**src/rtl/m2v_blkwr.sv**
```systemverilog
// m2v_blkwr: stage-3 block sequencer and frame-memory writer.
// Pulses block_start, reads the latched block position, then turns the
// 64 raster-ordered pixels of an 8x8 block into frame-memory writes
// across the luma, Cb and Cr planes (4:2:0).
module m2v_blkwr #(
    parameter int unsigned MBX_WIDTH  = 6,
    parameter int unsigned MBY_WIDTH  = 5,
    parameter int unsigned ADDR_WIDTH = MBX_WIDTH + MBY_WIDTH + 9
) (
    input  logic                  clk,
    input  logic                  reset_n,
    input  logic                  s2_avail,
    output logic                  block_start,
    input  logic [MBX_WIDTH-1:0]  s3_mb_x,
    input  logic [MBY_WIDTH-1:0]  s3_mb_y,
    input  logic [2:0]            s3_block,
    input  logic                  s3_enable,
    input  logic [7:0]            pix_data,
    input  logic                  pix_valid,
    output logic                  pix_ready,
    output logic                  wr_en,
    output logic [ADDR_WIDTH-1:0] wr_addr,
    output logic [7:0]            wr_data,
    output logic                  blk_done
);

    // Row shifts: luma stride is 2^(MBX_WIDTH+4), chroma stride is half that.
    localparam int unsigned LUMA_SHIFT   = MBX_WIDTH + 4;
    localparam int unsigned CHROMA_SHIFT = MBX_WIDTH + 3;
    localparam int unsigned PLANE_SHIFT  = MBX_WIDTH + MBY_WIDTH + 8;

    // Cb plane follows the full luma plane; Cr follows a quarter-size Cb plane.
    localparam logic [ADDR_WIDTH-1:0] CB_BASE = ADDR_WIDTH'(1) << PLANE_SHIFT;
    localparam logic [ADDR_WIDTH-1:0] CR_BASE = CB_BASE + (CB_BASE >> 2);

    typedef enum logic [2:0] {
        ST_IDLE,
        ST_START,
        ST_LOAD,
        ST_RUN,
        ST_DONE
    } state_t;

    state_t                  state_q;
    logic [ADDR_WIDTH-1:0]   base_q;
    logic                    chroma_q;
    logic [5:0]              cnt_q;

    logic [ADDR_WIDTH-1:0]   mbx_a;
    logic [ADDR_WIDTH-1:0]   mby_a;
    logic [ADDR_WIDTH-1:0]   luma_y;
    logic [ADDR_WIDTH-1:0]   luma_x;
    logic [ADDR_WIDTH-1:0]   luma_base;
    logic [ADDR_WIDTH-1:0]   chroma_base;
    logic [ADDR_WIDTH-1:0]   row_off;
    logic [ADDR_WIDTH-1:0]   pix_addr;
    logic                    skip_blk;

    // Block base address from the latched macroblock position and block index.
    assign mbx_a       = ADDR_WIDTH'(s3_mb_x);
    assign mby_a       = ADDR_WIDTH'(s3_mb_y);
    assign luma_y      = (mby_a << 4) + (ADDR_WIDTH'(s3_block[1]) << 3);
    assign luma_x      = (mbx_a << 4) + (ADDR_WIDTH'(s3_block[0]) << 3);
    assign luma_base   = (luma_y << LUMA_SHIFT) + luma_x;
    assign chroma_base = (s3_block[0] ? CR_BASE : CB_BASE)
                       + ((mby_a << 3) << CHROMA_SHIFT) + (mbx_a << 3);
    assign skip_blk    = !s3_enable || (s3_block > 3'd5);

    // Address of the pixel currently being accepted: base + row*stride + col.
    assign row_off  = chroma_q ? (ADDR_WIDTH'(cnt_q[5:3]) << CHROMA_SHIFT)
                               : (ADDR_WIDTH'(cnt_q[5:3]) << LUMA_SHIFT);
    assign pix_addr = base_q + row_off + ADDR_WIDTH'(cnt_q[2:0]);

    // Block sequencer with registered strobes and write port.
    always_ff @(posedge clk or negedge reset_n) begin
        if (!reset_n) begin
            state_q     <= ST_IDLE;
            base_q      <= '0;
            chroma_q    <= 1'b0;
            cnt_q       <= '0;
            block_start <= 1'b0;
            pix_ready   <= 1'b0;
            wr_en       <= 1'b0;
            wr_addr     <= '0;
            wr_data     <= '0;
            blk_done    <= 1'b0;
        end else begin
            block_start <= 1'b0;
            blk_done    <= 1'b0;
            wr_en       <= 1'b0;
            unique case (state_q)
                ST_IDLE: begin
                    if (s2_avail) begin
                        state_q     <= ST_START;
                        block_start <= 1'b1;
                    end
                end
                ST_START: begin
                    state_q <= ST_LOAD;
                end
                ST_LOAD: begin
                    base_q   <= s3_block[2] ? chroma_base : luma_base;
                    chroma_q <= s3_block[2];
                    cnt_q    <= '0;
                    if (skip_blk) begin
                        state_q  <= ST_DONE;
                        blk_done <= 1'b1;
                    end else begin
                        state_q   <= ST_RUN;
                        pix_ready <= 1'b1;
                    end
                end
                ST_RUN: begin
                    if (pix_valid) begin
                        wr_en   <= 1'b1;
                        wr_addr <= pix_addr;
                        wr_data <= pix_data;
                        cnt_q   <= cnt_q + 6'd1;
                        if (cnt_q == 6'd63) begin
                            state_q   <= ST_DONE;
                            pix_ready <= 1'b0;
                            blk_done  <= 1'b1;
                        end
                    end
                end
                ST_DONE: begin
                    state_q <= ST_IDLE;
                end
                default: begin
                    state_q <= ST_IDLE;
                end
            endcase
        end
    end

endmodule

```
**config.mk**
```make
export PLATFORM = asap7
export DESIGN_NAME = m2v_blkwr
export DESIGN_NICKNAME = d
export VERILOG_FILES = /design/src/rtl/m2v_blkwr.sv
export SDC_FILE = /design/constraint.sdc
export NUM_CORES = 1
export LEC_CHECK = 0
export BUFFER_PORTS_ARGS = -buffer_cell BUFx2_ASAP7_75t_R
export CAP_MARGIN = 20
export CORE_MARGIN = 1.2
export CORE_UTILIZATION = 50
export CORNER = WC
export DETAILED_ROUTE_END_ITERATION = 6
export PLACE_DENSITY = 0.78
export SYNTH_ARGS = -nofsm -noshare
export SYNTH_HDL_FRONTEND = slang
export SYNTH_SLANG_ARGS = --single-unit
export TNS_END_PERCENT = 50
```
**constraint.sdc**
```tcl
# times in ps, capacitances in fF
create_clock -name clk -period 920 [get_ports clk]
set_input_delay 92 -clock clk [delete_from_list [all_inputs] [get_ports clk]]
set_output_delay 92 -clock clk [all_outputs]
set_load 5 [all_outputs]
```
**asap7_excerpts/config.mk**
```make
# From asap7/config.mk (excerpt)
# The design's config.mk overrides what is set with ?=.
export DONT_USE_CELLS          = *x1p*_ASAP7* *xp*_ASAP7*
export DONT_USE_CELLS          += SDF* ICG*
export MIN_ROUTING_LAYER       ?= M2
export MIN_CLK_ROUTING_LAYER   ?= M4
export MAX_ROUTING_LAYER       ?= M7
```
**asap7_excerpts/tech.lef**
```lef
# From asap7/lef/asap7_tech_1x_201209.lef (excerpt)
LAYER M1
  TYPE ROUTING ;
  DIRECTION VERTICAL ;
  PITCH 0.036 ;
  WIDTH 0.018 ;
END M1
LAYER M2
  TYPE ROUTING ;
  DIRECTION HORIZONTAL ;
  WIDTH 0.018 ;
  PITCH 0.045 0.036 ;
END M2
LAYER M3
  TYPE ROUTING ;
  DIRECTION VERTICAL ;
  PITCH 0.036 ;
  WIDTH 0.018 ;
END M3
LAYER M4
  TYPE ROUTING ;
  DIRECTION HORIZONTAL ;
  PITCH 0.048 ;
  WIDTH 0.024 ;
END M4
LAYER M5
  TYPE ROUTING ;
  DIRECTION VERTICAL ;
  PITCH 0.048 ;
  WIDTH 0.024 ;
END M5
LAYER M6
  TYPE ROUTING ;
  DIRECTION HORIZONTAL ;
  PITCH 0.064 ;
  WIDTH 0.032 ;
END M6
LAYER M7
  TYPE ROUTING ;
  DIRECTION VERTICAL ;
  PITCH 0.064 ;
  WIDTH 0.032 ;
  TYPE ROUTING ;
  DIRECTION VERTICAL ;
END M7
# From asap7/lef/asap7sc7p5t_28_R_1x_220121a.lef (excerpt)
SITE asap7sc7p5t
  CLASS CORE ;
  SIZE 0.054 BY 0.270 ;
END asap7sc7p5t
```
**asap7_excerpts/setRC.tcl**
```tcl
# From asap7/setRC.tcl (excerpt)
# Resistance in kohm and capacitance in fF, per um of wire. Final timing uses extracted values instead.
set_layer_rc -layer M2 -resistance 4.62311E-02 -capacitance 1.84542E-01
set_layer_rc -layer M3 -resistance 3.63251E-02 -capacitance 1.53955E-01
set_layer_rc -layer M4 -resistance 2.03083E-02 -capacitance 1.89434E-01
set_layer_rc -layer M5 -resistance 1.93005E-02 -capacitance 1.71593E-01
set_layer_rc -layer M6 -resistance 1.18619E-02 -capacitance 1.76146E-01
set_layer_rc -layer M7 -resistance 1.25311E-02 -capacitance 1.47030E-01
set_wire_rc -signal -resistance 3.23151E-02 -capacitance 1.73323E-01
set_wire_rc -clock -resistance 5.13971E-02 -capacitance 1.44549E-01
```
**asap7_excerpts/cells.lib**
```liberty
/* Parts of the Liberty data used for synthesis and timing (excerpt, values as in the source).
   Cells: for some kinds of gate, the type with the most instances after synthesis of the first run.
   Some cells of the worst setup path after synthesis of the first run are included. Delay tables
   are given for some arcs of that path, cut to the rows and columns near its slews and loads. Of an
   arc's conditions, only those that set its delay on the path are kept. Further tables are
   examples, with their first few index points only. All files have the units and conditions of the
   first. Other cells, attributes and tables are omitted. */
/* asap7/lib/NLDM/asap7sc7p5t_AO_RVT_SS_nldm_211120.lib.gz */
library (asap7sc7p5t_AO_RVT_SS_nldm_211120) {
  delay_model : table_lookup;
  capacitive_load_unit (1,ff);
  leakage_power_unit : "1pW";
  time_unit : "1ps";
  voltage_unit : "1V";
  nom_temperature : 100;
  nom_voltage : 0.63;
  operating_conditions (PVT_0P63V_100C) {
    process : 1;
    temperature : 100;
    voltage : 0.63;
  }
  lu_table_template (delay_template_7x7_x1) {
    variable_1 : input_net_transition;
    variable_2 : total_output_net_capacitance;
  }
  cell (AO21x1_ASAP7_75t_R) {
    area : 0.08748;
    leakage_power () {
      value : 1595.57;
    }
    pin (Y) {
      direction : output;
      function : "(A1 * A2) + (B)";
      max_capacitance : 46.08;
    }
    pin (A1) {
      direction : input;
      capacitance : 0.514506;
      rise_capacitance : 0.514506;
      fall_capacitance : 0.50706;
    }
    pin (A2) {
      direction : input;
      capacitance : 0.528252;
      rise_capacitance : 0.528014;
      fall_capacitance : 0.528252;
    }
    pin (B) {
      direction : input;
      capacitance : 0.529141;
      rise_capacitance : 0.525341;
      fall_capacitance : 0.529141;
    }
  }
  cell (AO32x1_ASAP7_75t_R) {
    area : 0.11664;
    pin (Y) {
      direction : output;
      function : "(A1 * A2 * A3) + (B1 * B2)";
      max_capacitance : 46.08;
      timing () {
        related_pin : "B2";
        timing_sense : positive_unate;
        timing_type : combinational;
        when : "(A1 * A2 * !A3 * B1)";
        cell_rise (delay_template_7x7_x1) {
          index_1 ("20, 40");
          index_2 ("0.72, 1.44");
          values ( \
            "36.5192, 42.6376", \
            "41.5006, 47.6278" \
          );
        }
      }
    }
    pin (A1) {
      direction : input;
      capacitance : 0.466978;
      rise_capacitance : 0.464106;
      fall_capacitance : 0.466978;
    }
    pin (A2) {
      direction : input;
      capacitance : 0.382854;
      rise_capacitance : 0.382854;
      fall_capacitance : 0.380172;
    }
    pin (A3) {
      direction : input;
      capacitance : 0.431154;
      rise_capacitance : 0.431154;
      fall_capacitance : 0.427334;
    }
    pin (B1) {
      direction : input;
      capacitance : 0.415392;
      rise_capacitance : 0.415392;
      fall_capacitance : 0.415157;
    }
    pin (B2) {
      direction : input;
      capacitance : 0.373094;
      rise_capacitance : 0.373094;
      fall_capacitance : 0.368904;
    }
  }
}
/* asap7/lib/NLDM/asap7sc7p5t_INVBUF_RVT_SS_nldm_220122.lib.gz */
library (asap7sc7p5t_INVBUF_RVT_SS_nldm_211120) {
  lu_table_template (delay_template_7x7_x1) {
    variable_1 : input_net_transition;
    variable_2 : total_output_net_capacitance;
  }
  power_lut_template (power_template_7x7_x1) {
    variable_1 : input_transition_time;
    variable_2 : total_output_net_capacitance;
  }
  cell (BUFx2_ASAP7_75t_R) {
    area : 0.0729;
    pin (Y) {
      direction : output;
      function : "A";
      max_capacitance : 92.16;
      timing () {
        related_pin : "A";
        timing_sense : positive_unate;
        timing_type : combinational;
        cell_rise (delay_template_7x7_x1) {
          index_1 ("20, 40");
          index_2 ("1.44, 2.88, 5.76");
          values ( \
            "29.897, 35.1704, 44.8399", \
            "36.702, 41.9959, 51.6744" \
          );
        }
      }
    }
    pin (A) {
      direction : input;
      capacitance : 0.5065;
      rise_capacitance : 0.5065;
      fall_capacitance : 0.506375;
    }
  }
  cell (INVx1_ASAP7_75t_R) {
    area : 0.04374;
    leakage_power () {
      value : 707.158;
    }
    pin (Y) {
      direction : output;
      function : "!A";
      max_capacitance : 46.08;
      internal_power () {
        related_pin : "A";
        rise_power (power_template_7x7_x1) {
          index_1 ("5, 10");
          index_2 ("0.72, 1.44");
          values ( \
            "0.0958784, 0.0973585", \
            "0.0931376, 0.0952473" \
          );
        }
      }
    }
    pin (A) {
      direction : input;
      capacitance : 0.578766;
      rise_capacitance : 0.578766;
      fall_capacitance : 0.578112;
    }
  }
  cell (INVx2_ASAP7_75t_R) {
    area : 0.05832;
    pin (Y) {
      direction : output;
      function : "!A";
      max_capacitance : 92.16;
      timing () {
        related_pin : "A";
        timing_sense : negative_unate;
        timing_type : combinational;
        cell_fall (delay_template_7x7_x1) {
          index_1 ("40, 80, 160");
          index_2 ("1.44, 2.88, 5.76");
          values ( \
            "17.0873, 22.8326, 31.5101", \
            "23.0666, 31.2309, 43.3065", \
            "31.041, 42.288, 59.2652" \
          );
        }
      }
    }
    pin (A) {
      direction : input;
      capacitance : 1.10936;
      rise_capacitance : 1.10936;
      fall_capacitance : 1.10765;
    }
  }
}
/* asap7/lib/NLDM/asap7sc7p5t_SEQ_RVT_SS_nldm_220123.lib */
library (asap7sc7p5t_SEQ_RVT_SS_nldm_220123) {
  lu_table_template (delay_template_7x7) {
    variable_1 : input_net_transition;
    variable_2 : total_output_net_capacitance;
  }
  power_lut_template (passive_power_template_7x1) {
    variable_1 : input_transition_time;
  }
  cell (DFFASRHQNx1_ASAP7_75t_R) {
    area : 0.37908;
    leakage_power () {
      value : 4004.39;
    }
    pin (QN) {
      direction : output;
      function : "IQN";
      max_capacitance : 46.08;
      timing () {
        related_pin : "CLK";
        timing_sense : non_unate;
        timing_type : rising_edge;
        cell_rise (delay_template_7x7) {
          index_1 ("5, 10");
          index_2 ("2.88, 5.76");
          values ( \
            "97.0244, 119.339", \
            "98.8772, 121.191" \
          );
        }
      }
    }
    pin (CLK) {
      direction : input;
      capacitance : 0.433982;
      rise_capacitance : 0.433982;
      fall_capacitance : 0.433396;
      internal_power () {
        when : "(!D * !RESETN * !SETN * !QN)";
        rise_power (passive_power_template_7x1) {
          index_1 ("5, 10");
          values ( \
            "0.212268, 0.210696" \
          );
        }
      }
    }
    pin (D) {
      direction : input;
      capacitance : 0.527811;
      rise_capacitance : 0.527811;
      fall_capacitance : 0.521693;
    }
    pin (RESETN) {
      direction : input;
      capacitance : 0.704025;
      rise_capacitance : 0.704025;
      fall_capacitance : 0.701066;
    }
    pin (SETN) {
      direction : input;
      capacitance : 1.02641;
      rise_capacitance : 1.02641;
      fall_capacitance : 1.0259;
    }
    ff (IQN,IQNN) {
      clear : "!SETN";
      clocked_on : "CLK";
      next_state : "!D";
      preset : "!RESETN";
    }
  }
}
/* asap7/lib/NLDM/asap7sc7p5t_SIMPLE_RVT_SS_nldm_211120.lib.gz */
library (asap7sc7p5t_SIMPLE_RVT_SS_nldm_211120) {
  lu_table_template (delay_template_7x7_x1) {
    variable_1 : input_net_transition;
    variable_2 : total_output_net_capacitance;
  }
  cell (NAND2x1_ASAP7_75t_R) {
    area : 0.08748;
    leakage_power () {
      value : 1019.9;
    }
    pin (Y) {
      direction : output;
      function : "(!A) + (!B)";
      max_capacitance : 46.08;
    }
    pin (A) {
      direction : input;
      capacitance : 0.924899;
      rise_capacitance : 0.924899;
      fall_capacitance : 0.89242;
    }
    pin (B) {
      direction : input;
      capacitance : 0.924444;
      rise_capacitance : 0.924352;
      fall_capacitance : 0.924444;
    }
  }
  cell (OR4x1_ASAP7_75t_R) {
    area : 0.10206;
    pin (Y) {
      direction : output;
      function : "(A) + (B) + (C) + (D)";
      max_capacitance : 46.08;
      timing () {
        related_pin : "C";
        timing_sense : positive_unate;
        timing_type : combinational;
        cell_fall (delay_template_7x7_x1) {
          index_1 ("20, 40, 80");
          index_2 ("2.88, 5.76");
          values ( \
            "75.1061, 91.827", \
            "78.5703, 95.2756", \
            "85.1382, 101.969" \
          );
        }
      }
    }
    pin (A) {
      direction : input;
      capacitance : 0.553988;
      rise_capacitance : 0.553988;
      fall_capacitance : 0.55117;
    }
    pin (B) {
      direction : input;
      capacitance : 0.50988;
      rise_capacitance : 0.503481;
      fall_capacitance : 0.50988;
    }
    pin (C) {
      direction : input;
      capacitance : 0.505853;
      rise_capacitance : 0.497947;
      fall_capacitance : 0.505853;
    }
    pin (D) {
      direction : input;
      capacitance : 0.524946;
      rise_capacitance : 0.515291;
      fall_capacitance : 0.524946;
    }
  }
}
```
* The excerpt's cells in the synthesized netlist of the first run *
instances and area
  cell              count  total area (µm²)
  DFFASRHQNx1       56     21.228
  INVx1             48     2.100
  AO21x1            23     2.012
  NAND2x1           23     2.012
  BUFx2             8      0.583
  OR4x1             3      0.306
  INVx2             3      0.175
  AO32x1            2      0.233
  other types (27)  118    13.399
  total             284    42.049

* Slew, load and delay along the worst setup path after synthesis of the first run *
No wires, ideal clock.

start of the path
  kind = flip-flop to flip-flop
  launch clock arrival = 0.0 ps

arcs
  cell         pins       edge in and out  input transition (ps)  fanout  output load (fF)  cell delay (ps)  output arrival (ps)
  DFFASRHQNx1  CLK -> QN  rise -> rise     0.0                    6       3.60              100.7            100.7
  INVx2        A -> Y     rise -> fall     71.8                   6       3.29              31.1             131.9
  OR4x1        C -> Y     fall -> fall     33.0                   6       3.67              82.0             213.8
  INVx2        A -> Y     fall -> rise     51.6                   5       3.18              29.8             243.6
  BUFx3        A -> Y     rise -> rise     35.5                   10      4.67              40.2             283.8
  AO32x1       B2 -> Y    rise -> rise     28.7                   1       0.51              36.9             320.7
  BUFx2        A -> Y     rise -> rise     20.4                   1       0.53              26.7             347.4

at the end point
  arrival time = 347.4 ps
  data required time = 886.7 ps
  slack = 539.3 ps

==> results of run 1 <==
registers in the layout (all words and copies together), names as in the netlist:
register,count
state_q,3
cnt_q,6
pix_ready,1
wr_data,8
wr_addr,20
wr_en,1
blk_done,1
base_q,15
block_start,1
cell type report:
class                      count  share of cell area [%]
multi-input combinational    158                    33.3
tie                           56                    4.95
tap                           66                    3.89
sequential                    56                    42.9
timing repair buffer          61                    9.01
inverter                      51                    4.59
clock buffer                   8                    1.38
where the power goes:
group	total, mW	internal (mW)	switching, mW
clock	0.0250	0.00889	0.0162
combinational	0.133	0.0566	0.0757
sequential	0.110	0.0907	0.0189
worst max-delay path, stage by stage (launching register included):
cell	delay (ps)
DFFASRHQNx1	133
INVx2	38
OR4x1	33
BUFx2	79
INVx2	132
OA211x2	115
AOI21x1	20
cell usage after synthesis, drive strengths merged:
cell type and number:
AOI211 5, OA211 13, OR4 5, OR2 3, INV 51, DFFASRHQN 56
AO22 2, AO21 24, NOR2 5, OA21 12, BUF 18, AOI22 2
AND2 14, NAND2 23, AOI221 2, AOI21 13, TIEHI 1, OR3 8
XOR2 1, OAI21 7, OAI22 1, AND4 1, AND3 10, XNOR2 3
OR5 1, AO221 1, AO32 2
final timing paths:
| kind | startpoint | end | slack [ps] | cells after the start |
|---|---|---|---|---|
| max in group asynchronous | reset_n | wr_addr[3] | 714 | 3 |
| min in group clk | pix_valid | cnt_q[5] | 40 | 3 |
| hold / removal | reset_n | wr_addr[5] | 22 | 2 |
| setup reg to reg | state_q[2] | wr_addr[11] | 330 | 6 |
| hold reg to reg | wr_addr[18] | wr_addr[18] | 80 | 1 |
| setup / recovery | state_q[2] | wr_addr[11] | 330 | 6 |
repair_timing:
action	4_1_cts	5_1_grt
setup buffers	0	0
hold buffers	0	1
endpoints found under the hold margin	0	1
metal layers:
metal  vias up  wire [um]
M7           -          0
M1        1085          -
M3         152        336
M4          30         71
M2        1492        271
M6           0          0
M5           0         23
cells by family (layout without fill, tap and decap cells):
kind of cell,count (synthesis),count (layout),synth area share (%)
flops,56,56,50.5
other cells,1,56,0.104
compound gates,84,84,22.7
buf+inv,69,120,10.2
simple gates,70,70,15.0
xor+xnor,4,4,1.53
==> metrics.cfg, run 1 <==
[outcome]
status=finished, final reports clean

[grt]
use_m2_pct=14.7
grt.m3_usage_pct=12.8
grt_pass1_vias=2614
top_usage_layer=M2
grt_max_degree=42
grt_pass1_wl_um=1180
grt_usage_pct=6.52
grt_use_m4_pct=2.66
grt_overflow=0

[placed_design]
port_buffers=58
dp_hpwl_um=522
dp.cells=447
placed_cell_area_um2=48.8
place_congestion=0.534
pre_cts_slack_ps=342

[power]
peakVddDrop_v=0.00133
p_leak_nw=426
finalPower_mw=0.267
p_per_area_nw_per_um2=5400

[final_layout]
ff_latch_area_um2=21.2
fin_cells=456
final_nets=416
final_layout_size_suffix_gt1_share_pct=31.5
fillerInstances=478
finalCoreUtilization_pct=60.9
post-route-cell-area_um2=49.5
area_growth_syn_to_layout_pct=17.8
num_antenna_cells=0
final_cell_mix=67 x BUFx2, 56 x DFFASRHQNx1, 56 x TIEHIx1
multiInputGateArea_um2=16.5
final_common_cell=BUFx2

[synthesis]
ys_seq_elements=56
ys_seq_area_share_pct=50.5
syn_area_um2=42.0
ys_types=35
synthTopCellsByArea=DFFASRHQNx1 50%, INVx1 5.0%, AO21x1 4.8%, NAND2x1 4.8%, AOI21x1 3.6%
post_synth_inst_count=284
yosysWarningCount=1
synth_area_leader_cell=DFFASRHQNx1
synth_area_per_cell_um2=0.148
netlist.area_leader.share_pct=50.5

[die]
die_y_um=11.6
start_util_pct=51.7
die_w_um=11.6
coreArea_um2=81.3
core.rowCount=33
ioPinCount=59
die_area_um2=134

[cts]
numCtsBuffers=5
clk_pin_slew_ps=70
cts_root_buf=BUFx2
cts_max_level=2
ctsLongestPathBuffers=2
insertion_delay_ps=86
cts_resized=0
cts_tree=built
cts.sinks=56

[detailed_routing]
drt-wirelength-per-cell_um=1.54
postRouteAntennaNets=0
drt_wl_total_um=703
drcViolationCount=0
drt_iter0_markers=72
num_vias=2759
vias_per_cell=6.05
drt_first_pass_iters=4

[timing]
max_slew_margin_pct=14.6
layout_min_cycle_time_ps=590
setup_slack_ps=330
finalHoldViolations=0
period_share_pct=64.1
setup_viol=0
max_freq_ghz=1.70
hold_ws_ps=21.8
tightest_slew_ps=273
fin_tns_setup_ps=0
drv_slew=0
rsz0062_at_grt=no
fin_skew_ps=8.67

[setup_path]
crit_type=register to register
worst-path-max-fanout=41
cp.required_ps=976
arrival_ps=646
critPathCaptureType=register
setup.worst_path.start_class=register

[run]
drv_cap=0

[hold_path]
min_path_type=input pin to asynchronous set/reset pin

Power figures use the tool's default switching activity.
==> run 2, diff against run 1 <==
--- a/config.mk
+++ b/config.mk
@@ -5,13 +5,14 @@
 export SDC_FILE = /design/constraint.sdc
 export NUM_CORES = 1
 export LEC_CHECK = 0
+export ABC_AREA = 1
 export BUFFER_PORTS_ARGS = -buffer_cell BUFx2_ASAP7_75t_R
 export CAP_MARGIN = 20
 export CORE_MARGIN = 1.2
 export CORE_UTILIZATION = 50
 export CORNER = WC
 export DETAILED_ROUTE_END_ITERATION = 6
-export PLACE_DENSITY = 0.78
+export PLACE_DENSITY = 0.81
 export SYNTH_ARGS = -nofsm -noshare
 export SYNTH_HDL_FRONTEND = slang
 export SYNTH_SLANG_ARGS = --single-unit
==> constraint.sdc (replaced) <==
# times in ps, capacitances in fF
create_clock -name clk -period 484 [get_ports clk]
set_input_delay 48.4 -clock clk [delete_from_list [all_inputs] [get_ports clk]]
set_output_delay 48.4 -clock clk [all_outputs]
set_load 5 [all_outputs]
==> run 2 against run 1 <==
  * Final cell count up 10%
  * Non-clock buffer count up 27
  * Sequential share of layout area down 2.8 points
  * Combinational power up 91%
  * Via count up 7.0%
  * Flip-flop and latch count unchanged
  * Routed wire length up 11%
  * Worst hold slack worse by 16 ps
  * Highest routed layer unchanged
==> metrics.cfg, run 2 <==
[outcome]
status=finished, final reports clean

[synthesis]
synthTopCellsByArea=DFFASRHQNx1 50%, AO21x1 9.4%, NOR2x1 5.7%, INVx1 5.6%, NAND2x1 3.9%
synth_area_leader_cell=DFFASRHQNx1
ys_async_sr_fraction_pct=100  ; unchanged
synth_area_per_cell_um2=0.142  ; -4.3%
syn_area_um2=42.8  ; +1.8%
synth.most_common_cell=DFFASRHQNx1
ys_types=33  ; -5.7%
ys_seq_area_share_pct=49.6  ; -0.89 points
post_synth_inst_count=302  ; +6.3%
ys_seq_elements=56  ; unchanged
synth-main-ff-cell=DFFASRHQNx1
synth_commonest_cells=56 x DFFASRHQNx1, 55 x INVx1, 46 x AO21x1, 28 x NOR2x1, 19 x NAND2x1
netlist.area_leader.share_pct=49.6  ; -0.89 points
yosysWarningCount=1  ; unchanged

[detailed_routing]
postRouteAntennaNets=0  ; unchanged
drt_iter0_markers=87  ; +21%
drt_wl_total_um=777  ; +11%
num_vias=2953  ; +7.0%
vias_per_cell=5.87  ; -3.0%
drt-wirelength-per-cell_um=1.54  ; +0.20%
drt_first_pass_iters=3  ; -1
drcViolationCount=0  ; unchanged

[power]
seqPwrFrac_pct=38.6  ; -2.4 points
peakVddDrop_v=0.00270  ; +100%
p_sw_mw=0.222  ; +100%
p_leak_nw=474  ; +11%
p_per_area_nw_per_um2=9310  ; +72%
power.internal_mw=0.271  ; +74%
power_frac_comb_pct=51.4  ; +1.8 points
sw_frac_of_total_pct=44.9  ; +3.5 points
pwr-share-clk_pct=10.0  ; +0.6 points

[setup_path]
worst-path-max-fanout=10  ; -76%
setup.worst_path.start_class=register
arrival_ps=518  ; -127 ps
crit_type=register to register
cp.required_ps=550  ; -426 ps
critPathCaptureType=register

[cts]
cts_resized=0  ; unchanged
cts_root_buf=BUFx2
numCtsBuffers=5  ; unchanged
cts_tree=built
insertion_delay_ps=94  ; +8 ps
ctsLongestPathBuffers=2  ; unchanged
cts.sinks=56  ; unchanged
clk_pin_slew_ps=83  ; +13 ps
cts_max_level=2  ; unchanged

[timing]
period_share_pct=93.6  ; +29 points
rsz0062_at_grt=no
fin_tns_setup_ps=0  ; unchanged
drv_slew=0  ; unchanged
max_freq_ghz=2.21  ; +30%
finalHoldViolations=0  ; unchanged
fin_skew_ps=11.9  ; +3.28 ps
max_slew_margin_pct=18.4  ; +3.8 points
layout_min_cycle_time_ps=453  ; -137 ps
hold_ws_ps=5.63  ; -16.2 ps
tightest_slew_ps=261  ; -12.1 ps
setup_viol=0  ; unchanged

[die]
die_y_um=11.7  ; +0.71%
start_util_pct=52.3  ; +0.62 points
die_area_um2=136  ; +1.4%
coreArea_um2=81.8  ; +0.59%
core.rowCount=33  ; unchanged
die_w_um=11.7  ; +0.71%
ioPinCount=59  ; unchanged

[final_layout]
regMostFlops=wr_addr
final_cell_mix=90 x BUFx2, 56 x DFFASRHQNx1, 56 x TIEHIx1
num_antenna_cells=0  ; unchanged
final_layout_size_suffix_gt1_share_pct=30.0  ; -1.6 points
fillerInstances=423  ; -12%
largest_register_ffs=20  ; unchanged
reg_top3=wr_addr (20), base_q (15), wr_data (8)
area_growth_syn_to_layout_pct=23.8
final_common_cell=BUFx2
final_nets=463  ; +11%

[hold_path]
min_path_type=input pin to asynchronous set/reset pin

[grt]
grt_pass1_wl_um=1290  ; +9.2%
grt_overflow=0  ; unchanged
grt_pass1_vias=2769  ; +5.9%
grt_usage_pct=7.19  ; +0.67 points
grt_max_degree=57  ; +36%

[run]
drv_cap=0  ; unchanged

[placed_design]
place_congestion=0.539  ; +0.94%
dp_hpwl_um=571  ; +9.3%
port_buffers=58  ; unchanged

## run 2: cell types whose count changed in the layout (fill, tap and decap cells not counted), moves of 7 or more
cell     delta
NOR2x1     +23
BUFx2      +23
AOI21x1     -8
OA211x2    -12
AO21x1     +23
INVx1       +7
## run 2: metrics by stage
| stage | std cells | area [um2] | setup WS, ps | power (mW) | util [%] |
|---|---|---|---|---|---|
| 6_report | 503 | 53.0 | 31.1 | 0.493 | 64.8 |
| 5_1_grt | 503 | 53.0 | 10.5 | 0.513 | 64.8 |
| 4_1_cts | 499 | 52.7 | 28.2 | 0.495 | 64.4 |
| 3_5_place_dp | 469 | 50.2 | 43.4 | 0.445 | 61.4 |
| 3_3_place_gp | 469 | 50.2 | 53.8 | 0.441 | 61.4 |
| 2_1_floorplan | 357 | 45.2 | 98.7 | 0.401 | - |
## run 2: final cells by class
type	instances	area [um2]	share of cell area, %
Tap cell	66	1.92	3.63
Clock inverter	3	0.525	0.991
Sequential cell	56	21.2	40.1
Multi-Input combinational cell	173	17.5	32.9
Timing Repair Buffer	88	6.52	12.3
Tie cell	56	2.45	4.62
Clock buffer	5	0.365	0.688
Inverter	56	2.52	4.76
## run 2: worst max-delay path: stages, from the launching register on
cell and delay (ps):
DFFASRHQNx1 164, NOR2x2 54, NAND3x2 38, OAI21x1 44, NAND3x2 62, NOR3x1 36
OAI21x1 26
## run 2: logic make-up after synthesis
logic type	share of synthesized area (%)
buffers and inverters	9.54
xor gates and xnor gates	0.783
DFF	49.6
other	0.102
and+or+nand+nor	19.4
AOI/OAI and AO/OA	20.5
## run 2: path summary, 6_finish.rpt
path / depth (start not counted) / slack, ps / from / end
min in group clk: 4 / 11 / pix_data[6] / wr_data[6]
worst max-delay path: 6 / 31 / base_q[19] / wr_addr[19]
worst min register to register: 1 / 81 / wr_addr[14] / wr_addr[14]
worst min-delay path: 2 / 6 / reset_n / base_q[13]
max in group asynchronous: 2 / 404 / reset_n / wr_addr[19]
worst max register to register: 6 / 31 / base_q[19] / wr_addr[19]
## run 2: per-layer routing
layer	wire length, um	part of all wire (%)	up-vias	GRT usage [%]
M7	0	0	-	0
M6	0	0	0	0
M5	27	3.5	0	2.28
M4	89	11	32	2.77
M3	369	47	186	13.7
M2	289	37	1572	16.7
M1	-	-	1163	-
## run 2: what timing repair did
| item | in CTS | in global routing |
|---|---|---|
| setup endpoints to repair | 0 | 0 |
| hold buffers | 22 | 4 |
| hold endpoints to repair | 77 | 4 |
| setup buffers | 0 | 0 |
## run 2: power by group through the flow
stage | Sequential (mW) | Combinational (mW) | Clock (mW)
after floorplan | 0.186 | 0.215 | 0
after global placement | 0.193 | 0.249 | 0
after detailed placement | 0.193 | 0.252 | 0
after CTS | 0.190 | 0.255 | 0.0494
after global routing | 0.193 | 0.267 | 0.0528
final | 0.190 | 0.254 | 0.0492
==> run 3, diff against run 2 <==
--- a/config.mk
+++ b/config.mk
@@ -8,7 +8,7 @@
 export ABC_AREA = 1
 export BUFFER_PORTS_ARGS = -buffer_cell BUFx2_ASAP7_75t_R
 export CAP_MARGIN = 20
-export CORE_MARGIN = 1.2
+export CORE_MARGIN = 1
 export CORE_UTILIZATION = 50
 export CORNER = WC
 export DETAILED_ROUTE_END_ITERATION = 6
==> run 3 against run 2 <==
  * Maximum frequency is 4.8% higher
  * First-iteration DRC count is 66% higher
  * Clock-buffer cell count is 1 higher
  * Worst hold slack worse by 2.0 ps
  * Combinational power hardly changed
  * Highest routed layer unchanged
  * Critical endpoint is now cnt_q[3]
  * Via count is 1.4% higher
  * Die area is 6.7% lower
==> metrics.cfg, run 3 (synthesis gave the netlist of run 2 again) <==
[outcome]
status=finished, final reports clean

[power]
p_per_area_nw_per_um2=9470  ; +1.7%
finalPower_mw=0.496  ; +0.48%
peakVddDrop_v=0.00255  ; -5.6%
p_leak_nw=468  ; -1.2%

[placed_design]
dp_hpwl_um=593  ; +3.9%
place_congestion=0.527  ; -2.2%
dp.cells=471  ; +0.43%
placed_cell_area_um2=50.3  ; +0.23%
port_buffers=58  ; unchanged

[setup_path]
reg2reg_slack_ps=52  ; +21 ps
arrival_ps=497  ; -22 ps
r2r_cells=8  ; +2
r2r-end=cnt_q[3]
setup.worst_path.start_class=register
critPathCaptureType=register
cp.required_ps=548  ; about the same
reg2reg_from=state_q[0]
worst-path-max-fanout=26  ; +16
crit_type=register to register

[final_layout]
finalCoreUtilization_pct=64.0  ; -0.77 points
post-route-cell-area_um2=52.4  ; -1.2%
final_cell_mix=84 x BUFx2, 56 x DFFASRHQNx1, 56 x TIEHIx1
largest_register_ffs=20  ; unchanged
final_layout_size_suffix_gt1_share_pct=29.0  ; -0.97 points
regMostFlops=wr_addr
final_nets=457  ; -1.3%
final_common_cell=BUFx2
reg_top3=wr_addr (20), base_q (15), wr_data (8)
fin_cells=497  ; -1.2%
area_growth_syn_to_layout_pct=22.3
num_antenna_cells=0  ; unchanged
fillerInstances=455  ; +7.6%

[grt]
grt_use_m4_pct=2.36  ; -0.41 points
grt_pass1_vias=2814  ; +1.6%
grt_usage_pct=7.89  ; +0.69 points
grt.m3_usage_pct=16.0  ; +2.3 points
grt_pass1_wl_um=1290  ; unchanged
top_usage_layer=M2
grt_overflow=0  ; unchanged
grt_max_degree=57  ; unchanged
use_m2_pct=17.9  ; +1.2 points

[cts]
cts_resized=0  ; unchanged
cts_root_buf=BUFx2
ctsLongestPathBuffers=2  ; unchanged
numCtsBuffers=5  ; unchanged
cts_tree=built
cts.sinks=56  ; unchanged
clk_pin_slew_ps=78  ; -5 ps
cts_max_level=2  ; unchanged
insertion_delay_ps=89  ; -5 ps

[detailed_routing]
num_vias=2995  ; +1.4%
drt-wirelength-per-cell_um=1.57  ; +1.5%
vias_per_cell=6.03  ; +2.6%
postRouteAntennaNets=0  ; unchanged
drt_wl_total_um=779  ; +0.26%
drt_first_pass_iters=2  ; -1
drt_iter0_markers=144  ; +66%
drcViolationCount=0  ; unchanged

[timing]
finalHoldViolations=0  ; unchanged
layout_min_cycle_time_ps=432  ; -20.7 ps
setup_viol=0  ; unchanged
fin_skew_ps=10.7  ; -1.27 ps
drv_slew=0  ; unchanged
tightest_slew_ps=265  ; +3.68 ps
fin_tns_setup_ps=0  ; unchanged
rsz0062_at_grt=no
max_slew_margin_pct=17.2  ; -1.2 points
period_share_pct=89.3  ; -4.3 points
max_freq_ghz=2.31  ; +4.8%

[die]
coreArea_um2=81.8  ; unchanged
die_w_um=11.3  ; -3.4%
die_y_um=11.3  ; -3.4%
die_area_um2=127  ; -6.7%
ioPinCount=59  ; unchanged
core.rowCount=33  ; unchanged
start_util_pct=52.3  ; unchanged

[run]
drv_cap=0  ; unchanged

[hold_path]
hold_end=base_q[5]
min_from=s3_mb_x[1]
min_path_cells=3
min_path_type=input pin to register

[run 3: changes by cell type in the layout (fill, tap and decap cells not counted)]
| cell | delta |
|---|---|
| BUFx10 | +1 |
| BUFx2 | -6 |
| BUFx5 | +1 |
| BUFx6f | -1 |
| CKINVDCx5p33 | -1 |
| INVx3 | +1 |
| INVx6 | -1 |
[run 3: cell type report]
| cell class | count | area (um2) | share of cell area (%) |
|---|---|---|---|
| multi-input cells | 173 | 17.5 | 33.3 |
| flip-flops and latches | 56 | 21.2 | 40.5 |
| well taps | 66 | 1.92 | 3.68 |
| clock buffers | 6 | 0.569 | 1.09 |
| tie cells | 56 | 2.45 | 4.68 |
| inverters | 56 | 2.52 | 4.82 |
| clock inverters | 2 | 0.160 | 0.306 |
| repair buffers | 82 | 6.05 | 11.6 |
[run 3: worst max path at each step]
stage / to / startpoint / slack [ps]
final: cnt_q[3] / state_q[0] / 52
after global routing: cnt_q[3] / state_q[0] / 38
after CTS: cnt_q[3] / state_q[0] / 53
after detailed placement: cnt_q[3] / state_q[0] / 66
after global placement: cnt_q[3] / state_q[2] / 76
after floorplan: wr_addr[15] / cnt_q[4] / 99
[run 3: power by group]
part | switching, mW | total [mW] | internal, mW
Sequential | 0.0306 | 0.190 | 0.159
Clock | 0.0336 | 0.0506 | 0.0170
Combinational | 0.155 | 0.255 | 0.0997
Total | 0.219 | 0.496 | 0.276
[run 3: per-stage QoR]
stage          hold WS (ps)  setup slack (ps)
6_report               3.61              51.8
3_3_place_gp           82.4              76.2
5_1_grt               0.475              38.0
2_1_floorplan          20.2              98.7
4_1_cts                2.76              53.5
3_5_place_dp           84.1              65.6
[run 3: what timing repair did]
item | 4_1_cts | 5_1_grt
endpoints found under the hold margin | 41 | 5
hold buffers | 13 | 5
setup buffers | 0 | 0
[run 3: metal layers]
| layer | routed length, um | share of wire, % |
|---|---|---|
| M5 | 29 | 3.7 |
| M3 | 389 | 50 |
| M6 | 0 | 0 |
| M4 | 67 | 8.6 |
| M7 | 0 | 0 |
| M2 | 293 | 38 |
[run 3: critical path: stages, from the launching register on]
cell,delay (ps)
DFFASRHQNx1,117
INVx1,23
NAND2x1,32
NOR2x2,24
NAND2x1,31
BUFx5,70
AO21x1,45
AND2x2,33
OA21x2,30
